**config.mk**
```make
export PLATFORM = asap7
export DESIGN_NAME = data_mem_lsu
export DESIGN_NICKNAME = d
export VERILOG_FILES = /design/src/rtl/data_mem_lsu.sv
export SDC_FILE = /design/constraint.sdc
export NUM_CORES = 1
export LEC_CHECK = 0
export BUFFER_PORTS_ARGS = -buffer_cell BUFx2_ASAP7_75t_R
export CORE_MARGIN = 1
export CORE_UTILIZATION = 40
export CORNER = TC
export DETAILED_ROUTE_END_ITERATION = 7
export PLACE_DENSITY = 0.71
export REMOVE_ABC_BUFFERS = 1
export SYNTH_ARGS = -nofsm -noshare
export SYNTH_HDL_FRONTEND = slang
export SYNTH_SLANG_ARGS = --single-unit
```
**constraint.sdc**
```tcl
# times in ps, capacitances in fF
create_clock -name clk -period 510 [get_ports clk]
set_input_delay 76.5 -clock clk [delete_from_list [all_inputs] [get_ports clk]]
set_output_delay 76.5 -clock clk [all_outputs]
set_load 5 [all_outputs]
```
**src/rtl/data_mem_lsu.sv**
```systemverilog
// RV32I load/store unit driving the data-memory port. Aligned accesses take one beat;
// misaligned halfword/word accesses are optionally split into unsigned byte beats and merged.
module data_mem_lsu #(
  parameter int SPLIT_MISALIGNED = 1
) (
  input  logic        clk,
  input  logic        rst_n,
  input  logic        req_valid,
  input  logic        req_write,
  input  logic [2:0]  req_funct3,
  input  logic [31:0] req_addr,
  input  logic [31:0] req_wdata,
  output logic        busy,
  output logic        resp_valid,
  output logic        resp_err,
  output logic [31:0] resp_rdata,
  output logic [31:0] mem_addr,
  output logic [31:0] mem_write_data,
  output logic        mem_memwrite,
  output logic        mem_memread,
  output logic [3:0]  mem_sign_mask,
  input  logic [31:0] mem_read_data
);

  typedef enum logic [1:0] {IDLE, ISSUE, DRAIN, RESP} state_t;

  state_t      state;
  logic [2:0]  f3_q;
  logic [31:0] addr_q;
  logic [31:0] wdata_q;
  logic        write_q;
  logic        split_q;
  logic [1:0]  beat;
  logic [1:0]  last;
  logic [23:0] acc;

  logic        req_legal;
  logic        req_misal;
  logic        req_err;
  logic        req_split;
  logic [1:0]  req_last;
  logic [1:0]  beat_m1;
  logic [31:0] next_addr;
  logic [15:0] half_val;
  logic [31:0] word_val;
  logic [31:0] load_result;

  // Store data for one beat: split beats carry a single wdata byte, then lane-placed by offset.
  function automatic logic [31:0] beat_data(input logic [31:0] wdata, input logic [2:0] f3,
                                            input logic split, input logic [1:0] k,
                                            input logic [1:0] off);
    logic [31:0] raw;
    if (split) begin
      raw = {24'b0, wdata[{k, 3'b000} +: 8]};
    end else begin
      case (f3[1:0])
        2'b00:   raw = {24'b0, wdata[7:0]};
        2'b01:   raw = {16'b0, wdata[15:0]};
        default: raw = wdata;
      endcase
    end
    return raw << {off, 3'b000};
  endfunction

  function automatic logic [3:0] beat_mask(input logic [2:0] f3, input logic split,
                                           input logic write);
    logic [2:0] width;
    logic       sgn;
    case (f3[1:0])
      2'b00:   width = 3'b001;
      2'b01:   width = 3'b011;
      default: width = 3'b111;
    endcase
    sgn = !write && !f3[2] && (f3[1:0] != 2'b10);
    return split ? 4'b0001 : {sgn, width};
  endfunction

  always_comb begin
    req_legal   = 1'b0;
    req_misal   = 1'b0;
    req_err     = 1'b0;
    req_split   = 1'b0;
    req_last    = 2'd0;
    beat_m1     = beat - 2'd1;
    next_addr   = addr_q + {30'b0, beat} + 32'd1;
    half_val    = {mem_read_data[7:0], acc[7:0]};
    word_val    = {mem_read_data[7:0], acc};
    load_result = mem_read_data;

    if (req_write)
      req_legal = (req_funct3 == 3'b000) || (req_funct3 == 3'b001) || (req_funct3 == 3'b010);
    else
      req_legal = (req_funct3 == 3'b000) || (req_funct3 == 3'b001) || (req_funct3 == 3'b010) ||
                  (req_funct3 == 3'b100) || (req_funct3 == 3'b101);
    req_misal = ((req_funct3[1:0] == 2'b01) && req_addr[0]) ||
                ((req_funct3[1:0] == 2'b10) && (req_addr[1:0] != 2'b00));
    req_err   = !req_legal || (req_misal && (SPLIT_MISALIGNED == 0));
    req_split = req_misal && (SPLIT_MISALIGNED != 0);
    if (req_split)
      req_last = (req_funct3[1:0] == 2'b01) ? 2'd1 : 2'd3;

    // Split loads were fetched as unsigned bytes, so extension happens here.
    if (split_q) begin
      if (f3_q[1:0] == 2'b01)
        load_result = f3_q[2] ? {16'b0, half_val} : {{16{half_val[15]}}, half_val};
      else
        load_result = word_val;
    end
  end

  always_ff @(posedge clk or negedge rst_n) begin
    if (!rst_n) begin
      state          <= IDLE;
      busy           <= 1'b0;
      f3_q           <= 3'b0;
      addr_q         <= 32'b0;
      wdata_q        <= 32'b0;
      write_q        <= 1'b0;
      split_q        <= 1'b0;
      beat           <= 2'd0;
      last           <= 2'd0;
      acc            <= 24'b0;
      resp_valid     <= 1'b0;
      resp_err       <= 1'b0;
      resp_rdata     <= 32'b0;
      mem_addr       <= 32'b0;
      mem_write_data <= 32'b0;
      mem_memwrite   <= 1'b0;
      mem_memread    <= 1'b0;
      mem_sign_mask  <= 4'b0;
    end else begin
      resp_valid <= 1'b0;
      case (state)
        IDLE: begin
          if (req_valid) begin
            busy    <= 1'b1;
            f3_q    <= req_funct3;
            addr_q  <= req_addr;
            wdata_q <= req_wdata;
            write_q <= req_write;
            split_q <= req_split;
            beat    <= 2'd0;
            last    <= req_last;
            acc     <= 24'b0;
            if (req_err) begin
              state      <= RESP;
              resp_valid <= 1'b1;
              resp_err   <= 1'b1;
              resp_rdata <= 32'b0;
            end else begin
              state          <= ISSUE;
              mem_addr       <= req_addr;
              mem_write_data <= req_write ?
                                beat_data(req_wdata, req_funct3, req_split, 2'd0, req_addr[1:0]) :
                                32'b0;
              mem_memwrite   <= req_write;
              mem_memread    <= !req_write;
              mem_sign_mask  <= beat_mask(req_funct3, req_split, req_write);
            end
          end
        end
        ISSUE: begin
          if (!write_q && (beat != 2'd0))
            acc[{beat_m1, 3'b000} +: 8] <= mem_read_data[7:0];
          if (beat == last) begin
            mem_memwrite <= 1'b0;
            mem_memread  <= 1'b0;
            if (write_q) begin
              state      <= RESP;
              resp_valid <= 1'b1;
              resp_err   <= 1'b0;
              resp_rdata <= 32'b0;
            end else begin
              state <= DRAIN;
            end
          end else begin
            beat           <= beat + 2'd1;
            mem_addr       <= next_addr;
            mem_write_data <= write_q ?
                              beat_data(wdata_q, f3_q, split_q, beat + 2'd1, next_addr[1:0]) :
                              32'b0;
          end
        end
        DRAIN: begin
          state      <= RESP;
          resp_valid <= 1'b1;
          resp_err   <= 1'b0;
          resp_rdata <= load_result;
        end
        RESP: begin
          state      <= IDLE;
          busy       <= 1'b0;
          resp_err   <= 1'b0;
          resp_rdata <= 32'b0;
        end
        default: state <= IDLE;
      endcase
    end
  end

endmodule

```
==> impl_metrics.py, run 1 <==
metrics = {
    "flow_run": {
        "maxCapViolCount": 0,
    },
    "worst_hold_path": {
        "hold_end": "f3_q[2]",
        "hp-class": "primary input to flop",
        "hold_start": "req_funct3[2]",
        "whs_path_depth": 2,
    },
    "die": {
        "ios": 208,
        "die_y_um": 22.9,
        "start_util_pct": 40.8,
        "die_area_um2": 523,
        "die_w_um": 22.9,
        "rows": 76,
        "coreArea_um2": 427,
    },
    "final_layout": {
        "post_route_cells_drive_above_1_share_pct": 33.7,
        "fin_cells": 1875,
        "n_antenna_cell": 0,
        "synthToLayoutAreaGrowth_pct": 20.9,
        "layout_commonest_cell": "BUFx2",
        "nNetsFinal": 1809,
        "finalInstanceArea_um2": 211,
        "final_cell_mix": "BUFx2, DFFASRHQNx1, TIEHIx1",
        "fill_cells": 2237,
    },
    "critical_path": {
        "reg2reg_to": "mem_addr[27]",
        "crit_path_start_kind": "flop",
        "reg2reg_setup_slack_ps": 65,
        "critPathMaxFanout": 13,
        "endpoint_kind": "flop",
        "reg2reg_from": "addr_q[0]",
        "worstSetupPathType": "flop to flop",
        "cp_data_required_time_ps": 590,
        "critPathArrivalTime_ps": 525,
        "r2r_cells": 8,
    },
    "synthesis": {
        "synth_seq_cells": 203,
        "synth_top_area_share_pct": 44.2,
        "syn_inst": 1267,
        "ys_top_cells_by_area": "DFFASRHQNx1, AO21x1, OA211x2",
        "yosysTopAreaCell": "DFFASRHQNx1",
        "ys_seq_area_share_pct": 44.2,
        "syn_area_um2": 174,
        "synth.avg_cell_area_um2": 0.137,
        "synth_cell_types": 36,
        "ys_warn_count": 1,
    },
    "clock_tree": {
        "clk_path_buf_depth": 3,
        "cts_hold_buf": 57,
        "cts_made_buffers": 26,
        "clock_latency_ps": 100,
        "clk_root_buffer_cell": "BUFx4",
        "postCtsSetupBuffers": 0,
        "clk_pin_slew_ps": 17,
        "cts_tree": "built",
        "cts_resized": 0,
        "clkSinkCount": 203,
        "htreeDepth": 1,
    },
    "sta": {
        "finalSetupViolations": 0,
        "fin_crit_ps": 445,
        "fmax_ghz": 2.25,
        "slew_headroom_pct": 18.2,
        "finClkSkew_ps": 6.92,
        "post-route-period-util_pct": 87.2,
        "worstMarginPinSlew_ps": 262,
        "hold_viol": 0,
        "rsz0062_at_grt": "false",
        "finalSetupTns_ps": 0,
        "hold_slack_ps": 7.35,
        "finalWorstSetupSlack_ps": 65.2,
        "maxSlewViolCount": 0,
    },
    "routing": {
        "drt-pass1-iter-count": 4,
        "wl_per_cell_um": 2.43,
        "num_vias": 13970,
        "first_iter_violations": 333,
        "drc": 0,
        "drt-total-wl_um": 4550,
        "via_per_inst": 7.45,
        "drtAntennaViolNets": 0,
    },
    "place": {
        "dp_slack_ps": 70.6,
        "dp.cells": 1762,
        "gp_congestion": 0.567,
        "io_buffers": 207,
        "dpl_cell_area_um2": 199,
        "hpwl_um": 3130,
    },
    "outcome": {
        "status": "finished, final reports clean",
    },
    "grt": {
        "gr-total-overflow": 0,
        "grt_pass1_wl_um": 6980,
        "grt_pass1_vias": 12478,
        "grtUsageTotal_pct": 10.3,
        "grt_max_degree": 86,
    },
    "power_and_ir_drop": {
        "peakVddDrop_v": 0.00499,
        "p_per_area_nw_per_um2": 15700,
        "leakage_nw": 140,
    },
}
[layout make-up]
class                   count  area, um^2  area share [%]
multi-input cells         803        83.0            39.4
tie cells                 203        8.88            4.22
repair buffers            298        22.8            10.8
flip-flops and latches    203        77.0            36.5
well taps                 152        4.43            2.10
inverters                 170        7.44            3.53
clock inverters             2       0.146          0.0692
clock buffers              44        6.88            3.27
[logic make-up (layout without fill, tap and decap cells)]
kind of cell | count (synthesis) | in the layout | synth area share (%)
adder cells (fa/ha/maj) | 1 | 1 | 0.117
AO/OA/AOI/OAI | 442 | 442 | 28.1
buffers and inverters | 260 | 514 | 8.09
flip-flops | 203 | 203 | 44.2
XOR/XNOR | 21 | 21 | 1.93
other | 1 | 203 | 0.0251
AND/OR/NAND/NOR | 339 | 339 | 17.5
[cells in the mapped netlist]
cell and count:
AOI22x1 13, AOI21x1 65, AO32x1 25, AND4x1 10
XOR2x2 6, INVx1 170, AND2x2 61, OA211x2 70
BUFx6f 1, AO22x1 1, AND5x1 1, BUFx2 88
OA21x2 55, OAI22x1 25, NOR3x1 1, OR3x1 55
OA22x2 2, OA33x2 4, OR2x2 19, BUFx3 1
XNOR2x2 15, OAI21x1 27, AO31x2 4, AO211x2 1
NAND3x1 1, FAx1 1, OR5x1 7, TIEHIx1 1
AND3x1 27, DFFASRHQNx1 203, AO21x1 139, NAND2x1 63
OR4x1 22, AOI221x1 1, AO221x1 10, NOR2x1 72
[worst max path at each step]
stage,from,end,depth (start not counted)
final,addr_q[0],mem_addr[27],8
after global routing,addr_q[0],mem_addr[29],8
after CTS,addr_q[0],mem_addr[27],8
after detailed placement,addr_q[0],mem_addr[27],8
after global placement,addr_q[0],mem_addr[25],8
after floorplan,state[0],last[0],3
[worst max-delay path, stage by stage (launching register included)]
cell and delay [ps]:
DFFASRHQNx1 75, AND2x2 34, FAx1 30, INVx1 28
OR4x1 65, OR3x1 77, OR4x1 52, XOR2x2 35
OA211x2 25
[registers in the layout, summed over array words and instances (netlist names)]
| register | cells |
|---|---|
| acc | 24 |
| addr_q | 32 |
| beat | 2 |
| busy | 1 |
| f3_q | 3 |
| last | 2 |
| mem_addr | 32 |
| mem_memread | 1 |
| mem_memwrite | 1 |
| mem_sign_mask | 4 |
| mem_write_data | 32 |
| resp_err | 1 |
| resp_rdata | 32 |
| resp_valid | 1 |
| state | 2 |
| wdata_q | 32 |
| write_q | 1 |
[report_power, final]
group / internal [mW] / switching, mW
logic: 0.816 / 1.07
registers: 0.779 / 0.207
clock network: 0.255 / 0.175
[metal layers]
layer	global-route usage [%]	wire, um	vias to the layer above
M7	0	0	-
M2	24.4	1670	7677
M4	2.87	545	154
M1	-	-	5041
M3	20.5	2170	1098
M6	0	0	0
M5	2.57	165	0
[metrics by stage]
step	power, mW	util, %
4_1_cts	3.30	49.2
6_report	3.30	49.4
3_3_place_gp	2.84	46.6
5_1_grt	3.42	49.4
3_5_place_dp	2.86	46.6
2_1_floorplan	2.48	-
No activity file was read; power rests on OpenSTA's default activity.
==> inputs of run 2 (changes only) <==
ABC_AREA = 1   (was not set)
CELL_PAD_IN_SITES_DETAIL_PLACEMENT = 0   (was not set)
CELL_PAD_IN_SITES_GLOBAL_PLACEMENT = 1   (was not set)
PLACE_DENSITY = 0.83   (was 0.71)
==> run 2 against run 1 <==
The run now ends with max-slew violations unresolved. Design area increased by 5.1%. Synthesized area increased by 9.9%. Die area increased by 9.0%. Final cell count increased by 6.3%. Clock skew increased by 1.8 ps. Total power decreased by 0.65%. Clock power decreased by 11%. Critical path depth increased by 2. Critical path type unchanged. Critical endpoint is now mem_write_data[18].
==> impl_metrics.py, run 2 <==
metrics = {
    "critical_path": {
        "crit_path_cell_trace": "AND2x2, FAx1, INVx1, AND3x1, BUFx3, OA21x2, AOI21x1, NAND2x1, NOR2x1, AOI21x1",
        "crit_slowest_cell": "FAx1",
        "crit_buf_inv": 2,
        "path_delay_family": "adder cells",
        "worstSetupPathType": "flop to flop",
        "critPathMaxFanout": 18,
        "r2r_cells": 10,
        "slowest_delay_ps": 104,
        "reg2reg_to": "mem_write_data[18]",
        "cp_data_required_time_ps": 573,
        "crit_path_start_kind": "flop",
        "endpoint_kind": "flop",
        "crit_top_cell": "AOI21x1",
        "reg2reg_from": "addr_q[0]",
        "reg2reg_setup_slack_ps": 86,
        "critPathArrivalTime_ps": 487,
    },
    "die": {
        "start_util_pct": 40.6,
        "die_w_um": 23.9,
        "ios": 208,
        "rows": 80,
        "coreArea_um2": 471,
        "die_y_um": 23.9,
        "die_area_um2": 570,
    },
    "power_and_ir_drop": {
        "leakage_nw": 140,
        "p_per_area_nw_per_um2": 14800,
        "total_power_mw": 3.28,
        "peakVddDrop_v": 0.00561,
    },
    "clock_tree": {
        "postCtsSetupBuffers": 0,
        "htreeDepth": 1,
        "clk_pin_slew_ps": 16,
        "cts_hold_buf": 0,
        "clk_root_buffer_cell": "BUFx8",
        "clkSinkCount": 203,
        "cts_resized": 0,
        "cts_tree": "built",
        "clock_latency_ps": 84,
        "cts_made_buffers": 14,
        "clk_path_buf_depth": 3,
    },
    "synthesis": {
        "synth_seq_cells": 203,
        "syn_inst": 1466,
        "ys_top_cells_by_area": "DFFASRHQNx1, NOR2x1, AO21x1",
        "yosysTopAreaCell": "DFFASRHQNx1",
        "synthArstFlopShare_pct": 100,
        "synth_cell_types": 31,
        "ys_seq_area_share_pct": 40.2,
        "synthFlopType": "DFFASRHQNx1",
        "synth_top_area_share_pct": 40.2,
        "yosys.cell_count.top_type": "INVx1",
        "syn_area_um2": 191,
        "ys_warn_count": 1,
        "netlist_top_cells_count": "INVx1, NOR2x1, DFFASRHQNx1, AO21x1, OAI21x1",
        "synth.avg_cell_area_um2": 0.131,
    },
    "place": {
        "gp_congestion": 0.581,
        "hpwl_um": 3540,
        "dp.cells": 1970,
        "io_buffers": 207,
    },
    "sta": {
        "hold_viol": 0,
        "worstMarginPinSlew_ps": 400,
        "maxSlewViolCount": 68,
        "finClkSkew_ps": 8.69,
        "slew_headroom_pct": -24.9,
        "rsz0062_at_grt": "false",
        "finalSetupViolations": 0,
        "fin_crit_ps": 424,
        "post-route-period-util_pct": 83.2,
        "fmax_ghz": 2.36,
    },
    "routing": {
        "via_per_inst": 7.31,
        "wl_m4_um": 543,
        "wl_per_cell_um": 2.45,
        "drt-pass1-iter-count": 4,
        "drtAntennaViolNets": 0,
        "drt-total-wl_um": 4880,
        "m2_length_um": 1950,
        "wl_m3_um": 2230,
        "first_iter_violations": 307,
        "num_vias": 14577,
        "drc": 0,
    },
    "grt": {
        "grt_pass1_wl_um": 7430,
        "grt_max_degree": 142,
        "grt_pass1_vias": 13188,
        "gr-total-overflow": 0,
        "grtUsageTotal_pct": 10.3,
    },
    "final_layout": {
        "final_cell_mix": "INVx1, NOR2x1, BUFx2",
        "nNetsFinal": 1930,
        "fin_cells": 1993,
        "layout_commonest_cell": "INVx1",
        "post_route_cells_drive_above_1_share_pct": 19.4,
        "fin_util_pct": 47.0,
        "n_antenna_cell": 0,
        "synthToLayoutAreaGrowth_pct": 15.7,
    },
    "worst_hold_path": {
        "hp-class": "primary input to async pin",
    },
    "outcome": {
        "status": "complete, but fails checks",
        "violations": "max-slew violations",
    },
    "flow_run": {
        "maxCapViolCount": 0,
    },
}
[run 2: cell type report]
type | count | area (um^2)
clock buffers | 22 | 5.19
well taps | 160 | 4.67
multi-input cells | 951 | 98.0
repair buffers | 231 | 17.8
inverters | 222 | 9.78
tie cells | 203 | 8.88
fillers | 2480 | 250
clock inverters | 1 | 0.117
flip-flops and latches | 203 | 77.0
[run 2: metal layers]
| metal | vias to the layer above | part of all wire [%] | track usage [%] |
|---|---|---|---|
| M1 | 5325 | - | - |
| M3 | 977 | 46 | 19.6 |
| M7 | - | 0 | 0 |
| M4 | 142 | 11 | 2.58 |
| M6 | 0 | 0 | 0 |
| M5 | 0 | 3.2 | 1.96 |
| M2 | 8133 | 40 | 26.2 |
[run 2: cell families (layout without fill, tap and decap cells)]
group                    Yosys count  in the layout  synth area share [%]
AO/OA/AOI/OAI                    489            489                  28.1
XOR/XNOR                          10             10                 0.838
adder cells (fa/ha/maj)            1              1                 0.107
buffers and inverters            311            476                  8.55
flip-flops                       203            203                  40.2
other                              1            203                0.0229
AND/OR/NAND/NOR                  451            451                  22.2
[run 2: worst max path at each step]
stage / cells after the start / end / startpoint / slack (ps)
after floorplan: 7 / mem_addr[10] / state[1] / -840
after global placement: 10 / mem_write_data[21] / addr_q[0] / 90
after detailed placement: 10 / mem_write_data[18] / addr_q[0] / 83
after CTS: 10 / mem_write_data[19] / addr_q[0] / 85
after global routing: 10 / mem_write_data[18] / addr_q[0] / 69
final: 10 / mem_write_data[18] / addr_q[0] / 86
[run 2: worst register-to-register path, stage delays in order, from the launching register on]
cell,delay [ps]
DFFASRHQNx1,69
AND2x2,32
FAx1,104
INVx1,28
AND3x1,32
BUFx3,45
OA21x2,39
AOI21x1,11
NAND2x1,13
NOR2x1,20
AOI21x1,15
[run 2: where the power goes]
group | internal, mW | total [mW] | switching (mW)
Sequential | 0.755 | 0.932 | 0.178
Combinational | 0.698 | 1.96 | 1.26
Clock | 0.210 | 0.383 | 0.173
Total | 1.66 | 3.28 | 1.61
[run 2: per-stage QoR]
stage | hold WS [ps] | TNS, ps | setup WS, ps | cell area [um^2]
after floorplan | 53.9 | -67077 | -840 | 194
after global placement | 55.7 | 0 | 89.9 | 216
after detailed placement | 56.2 | 0 | 82.9 | 216
after CTS | 11.1 | 0 | 85.1 | 221
after global routing | 9.59 | 0 | 69.0 | 221
final | 12.8 | 0 | 85.7 | 221
